<file path="src/rtl/score_judge_pkg.sv">
// Shared types for the score judge: FSM state encoding and column row constants.
package score_judge_pkg;
    typedef enum logic [1:0] {IDLE, PLAY, GRACE, OVER} state_t;
    localparam int GROUND_ROW = 0;
endpackage

</file>
<file path="src/rtl/score_judge_if.sv">
// Game-step bus between column generators, the judge and score/control consumers.
interface score_judge_if #(
    parameter int ROWS    = 8,
    parameter int LIVES   = 3,
    parameter int SCORE_W = 10
);
    localparam int LW = $clog2(LIVES + 1);

    logic               ongoing;
    logic               tick;
    logic [ROWS-1:0]    bird;
    logic [ROWS-1:0]    pipe;
    logic               add_point;
    logic               hit;
    logic               fail;
    logic               invuln;
    logic [LW-1:0]      lives;
    logic [SCORE_W-1:0] score;

    modport master (output ongoing, tick, bird, pipe,
                    input  add_point, hit, fail, invuln, lives, score);
    modport slave  (input  ongoing, tick, bird, pipe,
                    output add_point, hit, fail, invuln, lives, score);
endinterface

</file>
<file path="src/rtl/score_judge_pipe_pass_detect.sv">
// Remembers the pipe seen on the previous judged tick; strobes when a pipe has just left the column.
module pipe_pass_detect #(
    parameter int ROWS = 8
) (
    input  logic            clk,
    input  logic            reset,
    input  logic            clr_i,
    input  logic            en_i,
    input  logic            tick_i,
    input  logic [ROWS-1:0] pipe_i,
    output logic            pass_o
);
    logic [ROWS-1:0] prev_pipe_q, prev_pipe_d;

    always_comb begin
        prev_pipe_d = prev_pipe_q;
        if (clr_i)              prev_pipe_d = '0;
        else if (tick_i && en_i) prev_pipe_d = pipe_i;
    end

    always_ff @(posedge clk) begin
        if (!reset) prev_pipe_q <= '0;
        else        prev_pipe_q <= prev_pipe_d;
    end

    assign pass_o = tick_i && en_i && (|prev_pipe_q) && !(|pipe_i);
endmodule

</file>
<file path="src/rtl/score_judge.sv">
// Per-tick collision, point and life judge with post-hit grace window.
module score_judge
    import score_judge_pkg::*;
#(
    parameter int ROWS         = 8,
    parameter int LIVES        = 3,
    parameter int GRACE_TICKS  = 4,
    parameter int SCORE_W      = 10,
    parameter int GROUND_FATAL = 1
) (
    input  logic         clk,
    input  logic         reset,
    score_judge_if.slave bus
);
    localparam int LW = $clog2(LIVES + 1);
    localparam int GW = $clog2(GRACE_TICKS + 1);

    state_t             state_q, state_d;
    logic [LW-1:0]      lives_q, lives_d;
    logic [SCORE_W-1:0] score_q, score_d;
    logic [GW-1:0]      grace_q, grace_d;
    logic               add_q, add_d;
    logic               hit_q, hit_d;
    logic               pass;
    logic               judging;

    // Row 0 is ground; a pipe segment there never counts as a pipe collision.
    wire pipe_col   = |(bus.bird[ROWS-1:1] & bus.pipe[ROWS-1:1]);
    wire ground_col = bus.bird[GROUND_ROW];

    assign judging = bus.ongoing && (state_q == PLAY || state_q == GRACE);

    pipe_pass_detect #(.ROWS(ROWS)) u_pass (
        .clk    (clk),
        .reset  (reset),
        .clr_i  (!bus.ongoing || state_q == IDLE),
        .en_i   (judging),
        .tick_i (bus.tick),
        .pipe_i (bus.pipe),
        .pass_o (pass)
    );

    always_comb begin
        state_d = state_q;
        lives_d = lives_q;
        score_d = score_q;
        grace_d = grace_q;
        add_d   = 1'b0;
        hit_d   = 1'b0;
        if (!bus.ongoing) begin
            state_d = IDLE;
            lives_d = LW'(LIVES);
            score_d = '0;
            grace_d = '0;
        end else if (bus.tick && judging) begin
            if (ground_col && GROUND_FATAL != 0) begin
                state_d = OVER;
                lives_d = '0;
                hit_d   = 1'b1;
            end else if (state_q == PLAY && (pipe_col || ground_col)) begin
                hit_d   = 1'b1;
                lives_d = lives_q - LW'(1);
                if (lives_q == LW'(1)) begin
                    state_d = OVER;
                end else begin
                    state_d = GRACE;
                    grace_d = GW'(GRACE_TICKS);
                end
            end else if (state_q == GRACE) begin
                grace_d = grace_q - GW'(1);
                if (grace_q == GW'(1)) state_d = PLAY;
            end
            // A game-ending hit swallows a point scored on the same tick.
            if (pass && state_d != OVER) begin
                add_d = 1'b1;
                if (score_q != '1) score_d = score_q + SCORE_W'(1);
            end
        end else if (state_q == IDLE) begin
            state_d = PLAY;
        end
    end

    always_ff @(posedge clk) begin
        if (!reset) begin
            state_q <= IDLE;
            lives_q <= LW'(LIVES);
            score_q <= '0;
            grace_q <= '0;
            add_q   <= 1'b0;
            hit_q   <= 1'b0;
        end else begin
            state_q <= state_d;
            lives_q <= lives_d;
            score_q <= score_d;
            grace_q <= grace_d;
            add_q   <= add_d;
            hit_q   <= hit_d;
        end
    end

    assign bus.add_point = add_q;
    assign bus.hit       = hit_q;
    assign bus.fail      = (state_q == OVER);
    assign bus.invuln    = (state_q == GRACE);
    assign bus.lives     = lives_q;
    assign bus.score     = score_q;
endmodule

</file>
<file path="src/flat_wrapper.sv">
// flat-port wrapper written by rule: the top's interface ports become plain ports
module score_judge_flat import score_judge_pkg::*;
#(
    parameter int ROWS         = 8,
    parameter int LIVES        = 3,
    parameter int GRACE_TICKS  = 4,
    parameter int SCORE_W      = 10,
    parameter int GROUND_FATAL = 1
)
  (clk, reset, bus_ongoing, bus_tick, bus_bird, bus_pipe, bus_add_point, bus_hit, bus_fail, bus_invuln, bus_lives, bus_score);
  score_judge_if #(.ROWS(ROWS), .LIVES(LIVES), .SCORE_W(SCORE_W)) bus_i ();
  input  logic clk;
  input  logic reset;
  input wire logic [$bits(bus_i.ongoing)-1:0] bus_ongoing;
  input wire logic [$bits(bus_i.tick)-1:0] bus_tick;
  input wire logic [$bits(bus_i.bird)-1:0] bus_bird;
  input wire logic [$bits(bus_i.pipe)-1:0] bus_pipe;
  output wire logic [$bits(bus_i.add_point)-1:0] bus_add_point;
  output wire logic [$bits(bus_i.hit)-1:0] bus_hit;
  output wire logic [$bits(bus_i.fail)-1:0] bus_fail;
  output wire logic [$bits(bus_i.invuln)-1:0] bus_invuln;
  output wire logic [$bits(bus_i.lives)-1:0] bus_lives;
  output wire logic [$bits(bus_i.score)-1:0] bus_score;
  assign bus_i.ongoing = bus_ongoing;
  assign bus_i.tick = bus_tick;
  assign bus_i.bird = bus_bird;
  assign bus_i.pipe = bus_pipe;
  assign bus_add_point = bus_i.add_point;
  assign bus_hit = bus_i.hit;
  assign bus_fail = bus_i.fail;
  assign bus_invuln = bus_i.invuln;
  assign bus_lives = bus_i.lives;
  assign bus_score = bus_i.score;
  score_judge #(.ROWS(ROWS), .LIVES(LIVES), .GRACE_TICKS(GRACE_TICKS), .SCORE_W(SCORE_W), .GROUND_FATAL(GROUND_FATAL)) u_core (.clk(clk), .reset(reset), .bus(bus_i));
endmodule
</file>
<file path="config.mk">
export PLATFORM = ihp-sg13g2
export DESIGN_NAME = score_judge_flat
export DESIGN_NICKNAME = d
export VERILOG_FILES = /design/src/rtl/score_judge_pkg.sv /design/src/rtl/score_judge_if.sv /design/src/rtl/score_judge_pipe_pass_detect.sv /design/src/rtl/score_judge.sv /design/src/flat_wrapper.sv
export SDC_FILE = /design/constraint.sdc
export NUM_CORES = 1
export LEC_CHECK = 0
export BUFFER_PORTS_ARGS = -buffer_cell sg13g2_buf_1
export CAP_MARGIN = 5
export CORE_MARGIN = 25
export CORE_UTILIZATION = 59
export DETAILED_ROUTE_END_ITERATION = 16
export PLACE_DENSITY = 0.86
export SYNTH_ARGS = -nofsm -noshare
export SYNTH_HDL_FRONTEND = slang
export SYNTH_SLANG_ARGS = --single-unit
</file>
<file path="constraint.sdc">
create_clock -name clk -period 2 [get_ports clk]
set_clock_uncertainty 0.15 [all_clocks]
set_input_delay 0.4 -clock clk [delete_from_list [all_inputs] [get_ports clk]]
set_output_delay 0.4 -clock clk [all_outputs]
set_load 0.01 [all_outputs]
</file>
Word-level counts from Yosys, hierarchy flattened:

Index checks and enable logic that the tools add are counted.

* output and inout bits: 16
* bits of input ports: 20
* flip-flop bits (word level): 27
* logic and storage cells: 62

* mux-type cells: 17
* add/sub/neg operators: 3
* equal/unequal tests: 8
* reductions and logical operators: 24
* bitwise logic cells: 3

Operator list (number)
* $mux W2: 10
* $reduce_or A8 Y1: 2
* $add A10 B1 Y10 const B: 1
* $ne A10 B10 Y1 const B: 1
* $mux W3: 3
* $and A7 B7 Y7: 1
* $reduce_or A7 Y1: 1
* $logic_and A1 B1 Y1: 6
* $reduce_and A3 Y1: 2
* $reduce_bool A2 Y1: 3
* $eq A2 B1 Y1 const B: 2
* $eq A2 B2 Y1 const B: 2
* $mux W1: 4
* $ne A2 B2 Y1 const B: 2
* $reduce_and A2 Y1: 2
* $reduce_and A4 Y1: 1
* $eq A3 B1 Y1 const B: 1
* $logic_or A1 B1 Y1: 3
* $sub A3 B1 Y3 const B: 1
* $logic_not A1 Y1: 2
* $logic_not A2 Y1: 1
* $not A1 Y1: 2
* $reduce_or A2 Y1: 1
* $sub A2 B1 Y2 const B: 1

Longest topological paths before layout:

Gate-level depths: netlist of the first run.

* depth in word-level cells: 11
* depth in mapped cells: 7
* depth with buffers taken out: 5

Cells and area by module:

A second synthesis of the first run with hierarchy kept.

* cells, all modules: 172
* area, all modules: 2714.2 um^2

Modules (own cells, without submodules)
* score_judge: area each 1988.4 um^2, sequential area each 930.8 um^2, times used 1, cells an instance 129
* pipe_pass_detect: area each 725.8 um^2, sequential area each 391.9 um^2, times used 1, cells an instance 43

Worst setup path before layout of the first run:

No wires, ideal clock.

* path kind: in2reg
* from: input port bus_pipe[1]
* to: register u_core.score_q[5], in the netlist u_core.bus.score[5]
* path buffers: 1
* required time: 1.724 ns
* arrival time: 1.160 ns
* setup time: 0.126 ns
* stages on the path: 6
* slack: 0.564 ns
* cell sequence: or4_1 -> nor3_2 -> nand4_1 -> buf_4 -> or3_1 -> a21oi_1

* longest elaborated chain between the ends: 11
* elaborated cells between the ends (all ways): 14
* those cells by class: eq/ne: 1; mux: 4; bitwise: 1; reduce/logical: 8

Ends and longest elaborated chain
* start, declared: line flat_wrapper.sv:17 `input wire logic [$bits(bus_i.pipe)-1:0] bus_pipe;`
* $and A7 B7 Y7: line score_judge.sv:28 `wire pipe_col = |(bus.bird[ROWS-1:1] & bus.pipe[ROWS-1:1]);`
* $reduce_or A7 Y1: line score_judge.sv:28
* $logic_or A1 B1 Y1: line score_judge.sv:60 `end else if (state_q == PLAY && (pipe_col || ground_col)) begin`
* $logic_and A1 B1 Y1: line score_judge.sv:60
* $mux W2: line score_judge.sv:60
* $mux W2: line score_judge.sv:56 `if (ground_col && GROUND_FATAL != 0) begin`
* $mux W2: line score_judge.sv:55 `end else if (bus.tick && judging) begin`
* $mux W2: line score_judge.sv:50 `if (!bus.ongoing) begin`
* $ne A2 B2 Y1: line score_judge.sv:74 `if (pass && state_d != OVER) begin`
* $logic_and A1 B1 Y1 (*): line score_judge.sv:74
* $reduce_and A3 Y1 (no line) (*)
* end signal, assigned: line score_judge.sv:94 `score_q <= score_d;`
* end, declared: line score_judge.sv:20 `logic [SCORE_W-1:0] score_q, score_d;`

Every way passes the cells marked *; elsewhere a longest branch is shown, timed or not. The select of a mux whose other input is x is not followed.
A chain may end at the register's enable or synchronous reset.

Worst setup path in the final report of the first run:

* from: input port bus_pipe[1]
* to: register u_core.score_q[6], in the netlist u_core.bus.score[6]

Same word-level chain as after synthesis.

==> reports/qor.csv, run 1 <==
metric,value,unit
synth-seq-area-share,46.52,%
cts_htree_levels,2,
synth_cell_types,31,
path_cells,"buf_1, or4_1, nor3_2, nand4_1, buf_1, o21ai_1, a21oi_1",
rows,17,
synth-xor-area-share,1.021,%
avgRoutedWirePerCell,22.38,um
clk_pin_slew,0.07,ns
cp.arrival,1.56,ns
syn2layout_area_growth,15.89,%
io_buffers,35,
yosysWarnings,1,
dieHeight,119.4,um
synth_top_flop_cell,dfrbpq_1,
drive_gt1_share,4.032,%
startpoint_type,input port,
postRouteAntennaNets,0,
cts_resized,0,
hold_viol_final,0,
crit_path_top_delay_cell,nand4_1,
grt_start_max_net_pins,9,
route.metal3.wl,2388,um
num_vias,1508,
cts_hold_buf,0,
run_status,finished clean,
setup_ws,0.3760,ns
fanout_violations,0,
critPathKind,in2reg,
insertion_delay,0.21,ns
grt_usage,5.629,%
synthSimpleGateAreaFrac,31.65,%
drc_errors,0,
die-area,0.01426,mm2
final_area,0.003295,mm2
tightest_slew,0.4051,ns
maxCapViolCount,0,
pre_cts_slack,0.1989,ns
cts_buffer_depth,2,
nNetsFinal,269,
fin_crit,1.624,ns
antenna_found_initial,0,
synth_compound_area_share,14.29,%
cts-buffers-inserted,5,
rsz0062_at_grt,no,
place_area,0.003244,mm2
leakagePower,0.08128,uW
dpl.hpwl,4528,um
path_buf_inv,2,
grt_overflow_total,0,
metal4_length,168,um
fin_tns_setup,0,ns
powerDensity,282.3,mW/mm2
core-area,0.004411,mm2
clock-sinks,27,
netlist_instances,182,
synth_top_area_cell,dfrbpq_1,
cts_setup_buffers,0,
cts_tree,done,
grt_pass1_wl,9072,um
gp_congestion,0.5378,
synthTopCellsByCount,"dfrbpq_1, nand2_1, a21oi_1",
synth_comb_area_leader,simple AND/OR/NAND/NOR gates,
worst_r2r_path_depth,6,
worst_path_most_repeated_cell,buf_1,
cp_max_fo,8,
path_depth,7,
ios,36,
hold_path_class,reg2reg,
dr.max_layer_used,Metal4,
slew_viol_final,0,
endpoint_kind,flop,
wirelength,5550,um
synthMuxAreaShare,1.276,%
syn_area,0.002843,mm2
required,1.94,ns
grt_pass1_vias,1454,
synth_seq_cells,27,
max_freq,615.8,MHz
start_util,64.46,%
detail_route.vias_per_cell,6.081,
setup_viol,0,
dr.pass1.iters,4,
yosysTopAreaCellShare,46.52,%
utilization,74.70,%
n_tap_cell,0,
clock_tree.root_cell,buf_2,
vdd_drop_max,1.945,mV
crit_family,simple AND/OR/NAND/NOR gates,
slowest_delay,0.39,ns
wl_metal2,2994,um
relSlewSlack,83.84,%
hold_slack,0.1632,ns
die_w,119.4,um
synth.most_common_cell,dfrbpq_1,
period_share,81.20,%
drt_iter0_markers,78,
synth_area_per_cell,15.62,um2
hold_path_depth,2,
synth_area_leaders,"dfrbpq_1, a21oi_1, nand2_1, o21ai_1, nor3_1",
diodes,0,
## state kept, by name, summed over array words and instances (netlist names)
| name | count |
|---|---|
| u_core.bus.score | 10 |
| u_core.u_pass.prev_pipe_q | 8 |
| u_core.grace_q | 3 |
| u_core.bus.lives | 2 |
| u_core.state_q | 2 |
| u_core.bus.add_point | 1 |
| u_core.bus.hit | 1 |
## worst register-to-register path: stages, from the launching register on
cell      delay, ns
dfrbpq_1       0.29
xnor2_1        0.19
nor3_2         0.14
nand4_1        0.38
buf_1          0.17
o21ai_1        0.10
a21oi_1        0.07
## final timing paths
kind,from,endpoint,slack [ns]
setup / recovery,bus_pipe[1],u_core.bus.score[6]$_SDFFE_PN0P_,0.38
hold reg to reg,u_core.u_pass.prev_pipe_q[0]$_SDFFE_PP0P_,u_core.u_pass.prev_pipe_q[0]$_SDFFE_PP0P_,0.16
hold / removal,u_core.u_pass.prev_pipe_q[0]$_SDFFE_PP0P_,u_core.u_pass.prev_pipe_q[0]$_SDFFE_PP0P_,0.16
setup reg to reg,u_core.state_q[1]$_SDFFE_PN0P_,u_core.bus.score[6]$_SDFFE_PN0P_,0.39
## metal layers
layer	vias to the layer above	global-route usage (%)
Metal1	779	-
Metal2	688	15.21
Metal3	41	8.150
Metal4	0	0
Metal5	-	0
## stage by stage
step / total power [uW] / std cells
floorplan: 768.9 / 208
global placement: 784.6 / 242
detailed placement: 785.7 / 242
CTS: 932.1 / 248
global route: 960.6 / 248
finish: 930.0 / 248
## cells by family after synthesis
group | after synthesis
buffers and inverters | 17
AOI/OAI and AO/OA | 42
and+or+nand+nor | 91
other | 1
DFF | 27
muxes | 2
xor gates and xnor gates | 2
## cell usage in the layout (no fill, tap or decap)
cell      instances
buf_1            42
dfrbpq_1         27
tiehi            27
nand2_1          25
a21oi_1          22
o21ai_1          13
inv_1            10
nor3_1           10
nand3_1           7
and4_1            6
nor2_1            6
and2_1            5
nand4_1           5
buf_2             5
nand2b_1          4
nor2b_1           4
nor4_1            4
or3_1             4
a22oi_1           3
a221oi_1          3
and3_1            3
xnor2_1           2
nor4_2            2
mux2_1            2
nor3_2            2
or4_1             2
or2_2             1
nand3b_1          1
a21o_1            1
## power by group
group          internal [uW]  switching [uW]
clock                   51.9             106
combinational           16.1            35.7
sequential               719            1.43
## layout make-up
class	instances	area, um2
clock buffers	5	45.36
multi-input cells	137	1372
repair buffers	42	304.8
inverters	9	48.99
fillers	205	1116
tie cells	27	196.0
flip-flops and latches	27	1323
clock inverters	1	5.443
(Power assumes the default switching activity.)
==> run 2, diff against run 1 <==
- ABC_AREA: not set -> 1
- CORE_UTILIZATION: 59 -> 55
- PLACE_DENSITY: 0.86 -> 0.81
- clock period: 2 -> 1.5 ns (I/O delays scaled with it)
==> reports/qor.csv, run 2 <==
metric,value,unit,change
place_inst,288,,was 242
drt_iter0_markers,56,,was 78
mostFrequentLayoutCells,"buf_1, nand2_1, inv_1",,"was buf_1, dfrbpq_1, tiehi"
slew_viol_final,0,,unchanged
r2r_setup_slack,0.13,ns,was 0.39 ns
synth_top_area_cell,dfrbpq_1,,unchanged
antenna_found_initial,0,,unchanged
slowest_delay,0.20,ns,was 0.39 ns
max_freq,732.5,MHz,
cp_max_fo,8,,unchanged
hold_path_class,in2reg,,was reg2reg
dpl.hpwl,4407,um,was 4528 um
run_status,finished clean,,unchanged
critPathKind,reg2reg,,was in2reg
synth.most_common_cell,nand2_1,,was dfrbpq_1
drive_gt1_share,6.734,%,was 4.032%
num_vias,1475,,was 1508
grt_pass1_vias,1485,,was 1454
startpoint_type,flop,,was input port
cts_htree_levels,2,,unchanged
synth_cell_types,24,,was 31
dieHeight,121.5,um,was 119.4 um
grt_pass1_wl,8532,um,was 9072 um
drc_errors,0,,unchanged
fillers,269,,was 205
relSlewSlack,92.53,%,was 83.84%
syn_area,0.002812,mm2,was 0.002843 mm2
synthTopCellsByCount,"nand2_1, inv_1, nor2_1",,"was dfrbpq_1, nand2_1, a21oi_1"
avgRoutedWirePerCell,17.86,um,was 22.38 um
synth_top_flop_cell,dfrbpq_1,,unchanged
rows,18,,was 17
grt_usage,5.293,%,was 5.629%
path_cells,"nand2_2, nor3_2, nand3_1, nor3_2, nand3_1, buf_4, nand3_1, nor2b_1, nor2_1",,"was buf_1, or4_1, nor3_2, nand4_1, buf_1, o21ai_1, a21oi_1"
fin_crit,1.365,ns,
detail_route.vias_per_cell,4.966,,was 6.081
clk_pin_slew,0.05,ns,was 0.07 ns
setup_viol,0,,unchanged
vdd_drop_max,7.235,mV,was 1.945 mV
wirelength,5304,um,was 5550 um
synth_comb_area_leader,simple AND/OR/NAND/NOR gates,,unchanged
tightest_slew,0.1872,ns,was 0.4051 ns
synth-seq-area-share,47.03,%,was 46.52%
clock_tree.root_cell,buf_4,,was buf_2
core-area,0.004834,mm2,was 0.004411 mm2
clock-sinks,27,,unchanged
place_area,0.003389,mm2,was 0.003244 mm2
required,1.44,ns,was 1.94 ns
synth-xor-area-share,2.065,%,was 1.021%
hold_viol_final,0,,unchanged
largest_register_ffs,10,,unchanged
cts_buffer_depth,2,,unchanged
postRouteAntennaNets,0,,unchanged
grt_overflow_total,0,,unchanged
synthSimpleGateAreaFrac,32.58,%,was 31.65%
cts_tree,done,,unchanged
worst_path_most_repeated_cell,nand3_1,,was buf_1
gp_congestion,0.4750,,was 0.5378
rsz0062_at_grt,no,,unchanged
yosysWarnings,1,,unchanged
hold_slack,0.1359,ns,was 0.1632 ns
die-area,0.01476,mm2,was 0.01426 mm2
pre_cts_slack,-0.03794,ns,was 0.1989 ns
utilization,72.52,%,was 74.70%
maxCapViolCount,0,,unchanged
fanout_violations,0,,unchanged
synth_area_per_cell,13.52,um2,was 15.62 um2
layout_commonest_cell,buf_1,,unchanged
yosysTopAreaCellShare,47.03,%,was 46.52%
diodes,0,,unchanged
grt_start_max_net_pins,9,,unchanged
netlist_instances,208,,was 182
synth_compound_area_share,11.10,%,was 14.29%
cts-buffers-inserted,5,,unchanged
syn2layout_area_growth,24.65,%,was 15.89%
nNetsFinal,318,,was 269
start_util,58.18,%,was 64.46%
period_share,91.01,%,
crit_path_top_delay_cell,dfrbpq_2,,was nand4_1
dr.pass1.iters,4,,unchanged
final_area,0.003505,mm2,was 0.003295 mm2
crit_family,simple AND/OR/NAND/NOR gates,,unchanged
synthMuxAreaShare,0,%,was 1.276%
stdcell_count,297,,was 248
synth_seq_cells,27,,unchanged
endpoint_kind,flop,,unchanged
synth_area_leaders,"dfrbpq_1, nand2_1, nor2_1, a21oi_1, inv_1",,"was dfrbpq_1, a21oi_1, nand2_1, o21ai_1, nor3_1"
ios,36,,unchanged
powerDensity,374.7,mW/mm2,was 282.3 mW/mm2
n_tap_cell,0,,unchanged
leakagePower,0.09030,uW,was 0.08128 uW
insertion_delay,0.20,ns,was 0.21 ns
setup_ws,0.1349,ns,was 0.3760 ns
path_buf_inv,1,,was 2
cp.arrival,1.30,ns,was 1.56 ns
io_buffers,35,,unchanged
die_w,121.5,um,was 119.4 um
==> run 2: cell count changes after synthesis, moves of 3 or more <==
cell      previous run  this run
nand2_2              0         4
and4_1               6         0
nor2_1               6        29
and2_1               5         1
nor3_1              10         3
a22oi_1              3         0
a221oi_1             3         0
or3_1                4         0
nand2_1             25        41
inv_1                9        29
==> run 2: where the power goes <==
group	switching (uW)	internal (uW)
clock network	144	125
registers	1.76	967
logic	49.6	26.0
==> run 2: path summary, 6_finish.rpt <==
| check | from | end | cells after the start |
|---|---|---|---|
| worst min register to register | u_core.u_pass.prev_pipe_q[6]$_SDFFE_PP0P_ | u_core.u_pass.prev_pipe_q[6]$_SDFFE_PP0P_ | 2 |
| worst max-delay path | u_core.bus.score[1]$_SDFFE_PN0P_ | u_core.bus.score[0]$_SDFFE_PN0P_ | 9 |
| worst min-delay path | reset | u_core.bus.hit$_SDFF_PN0_ | 2 |
| worst max register to register | u_core.bus.score[1]$_SDFFE_PN0P_ | u_core.bus.score[0]$_SDFFE_PN0P_ | 9 |
==> run 2: kinds of logic (layout without fill, tap and decap cells) <==
logic type | after synthesis | after routing
AND/OR/NAND/NOR | 109 | 109
AO/OA/AOI/OAI | 34 | 34
buffers and inverters | 33 | 96
flip-flops | 27 | 27
XOR/XNOR | 4 | 4
other | 1 | 27
==> run 2: layout make-up <==
class / instances / area (um2) / area share (%)
multi-input cells: 147 / 1292 / 36.85
clock buffers: 5 / 72.58 / 2.070
clock inverters: 1 / 5.443 / 0.1553
tie cells: 27 / 196.0 / 5.590
flip-flops and latches: 27 / 1326 / 37.84
repair buffers: 60 / 448.2 / 12.78
inverters: 30 / 165.1 / 4.710
==> run 2: per-layer routing <==
layer | wire length, um | GRT usage (%)
Metal5 | 0 | 0
Metal2 | 2952 | 13.81
Metal4 | 56 | 0
Metal3 | 2295 | 8.061
==> run 2: what timing repair did <==
item                                    CTS  global route
endpoints found under the setup margin    0             7
hold buffers                              0             0
setup buffers                             0             3
gates resized for setup                   0             5
hold endpoints to repair                  0             0
==> run 2: per-stage QoR <==
| step | power [uW] | TNS (ns) |
|---|---|---|
| floorplan | 1023 | 0 |
| CTS | 1320 | 0 |
| finish | 1314 | 0 |
| global route | 1360 | 0 |
| global placement | 1054 | -0.01117 |
| detailed placement | 1055 | -0.1221 |
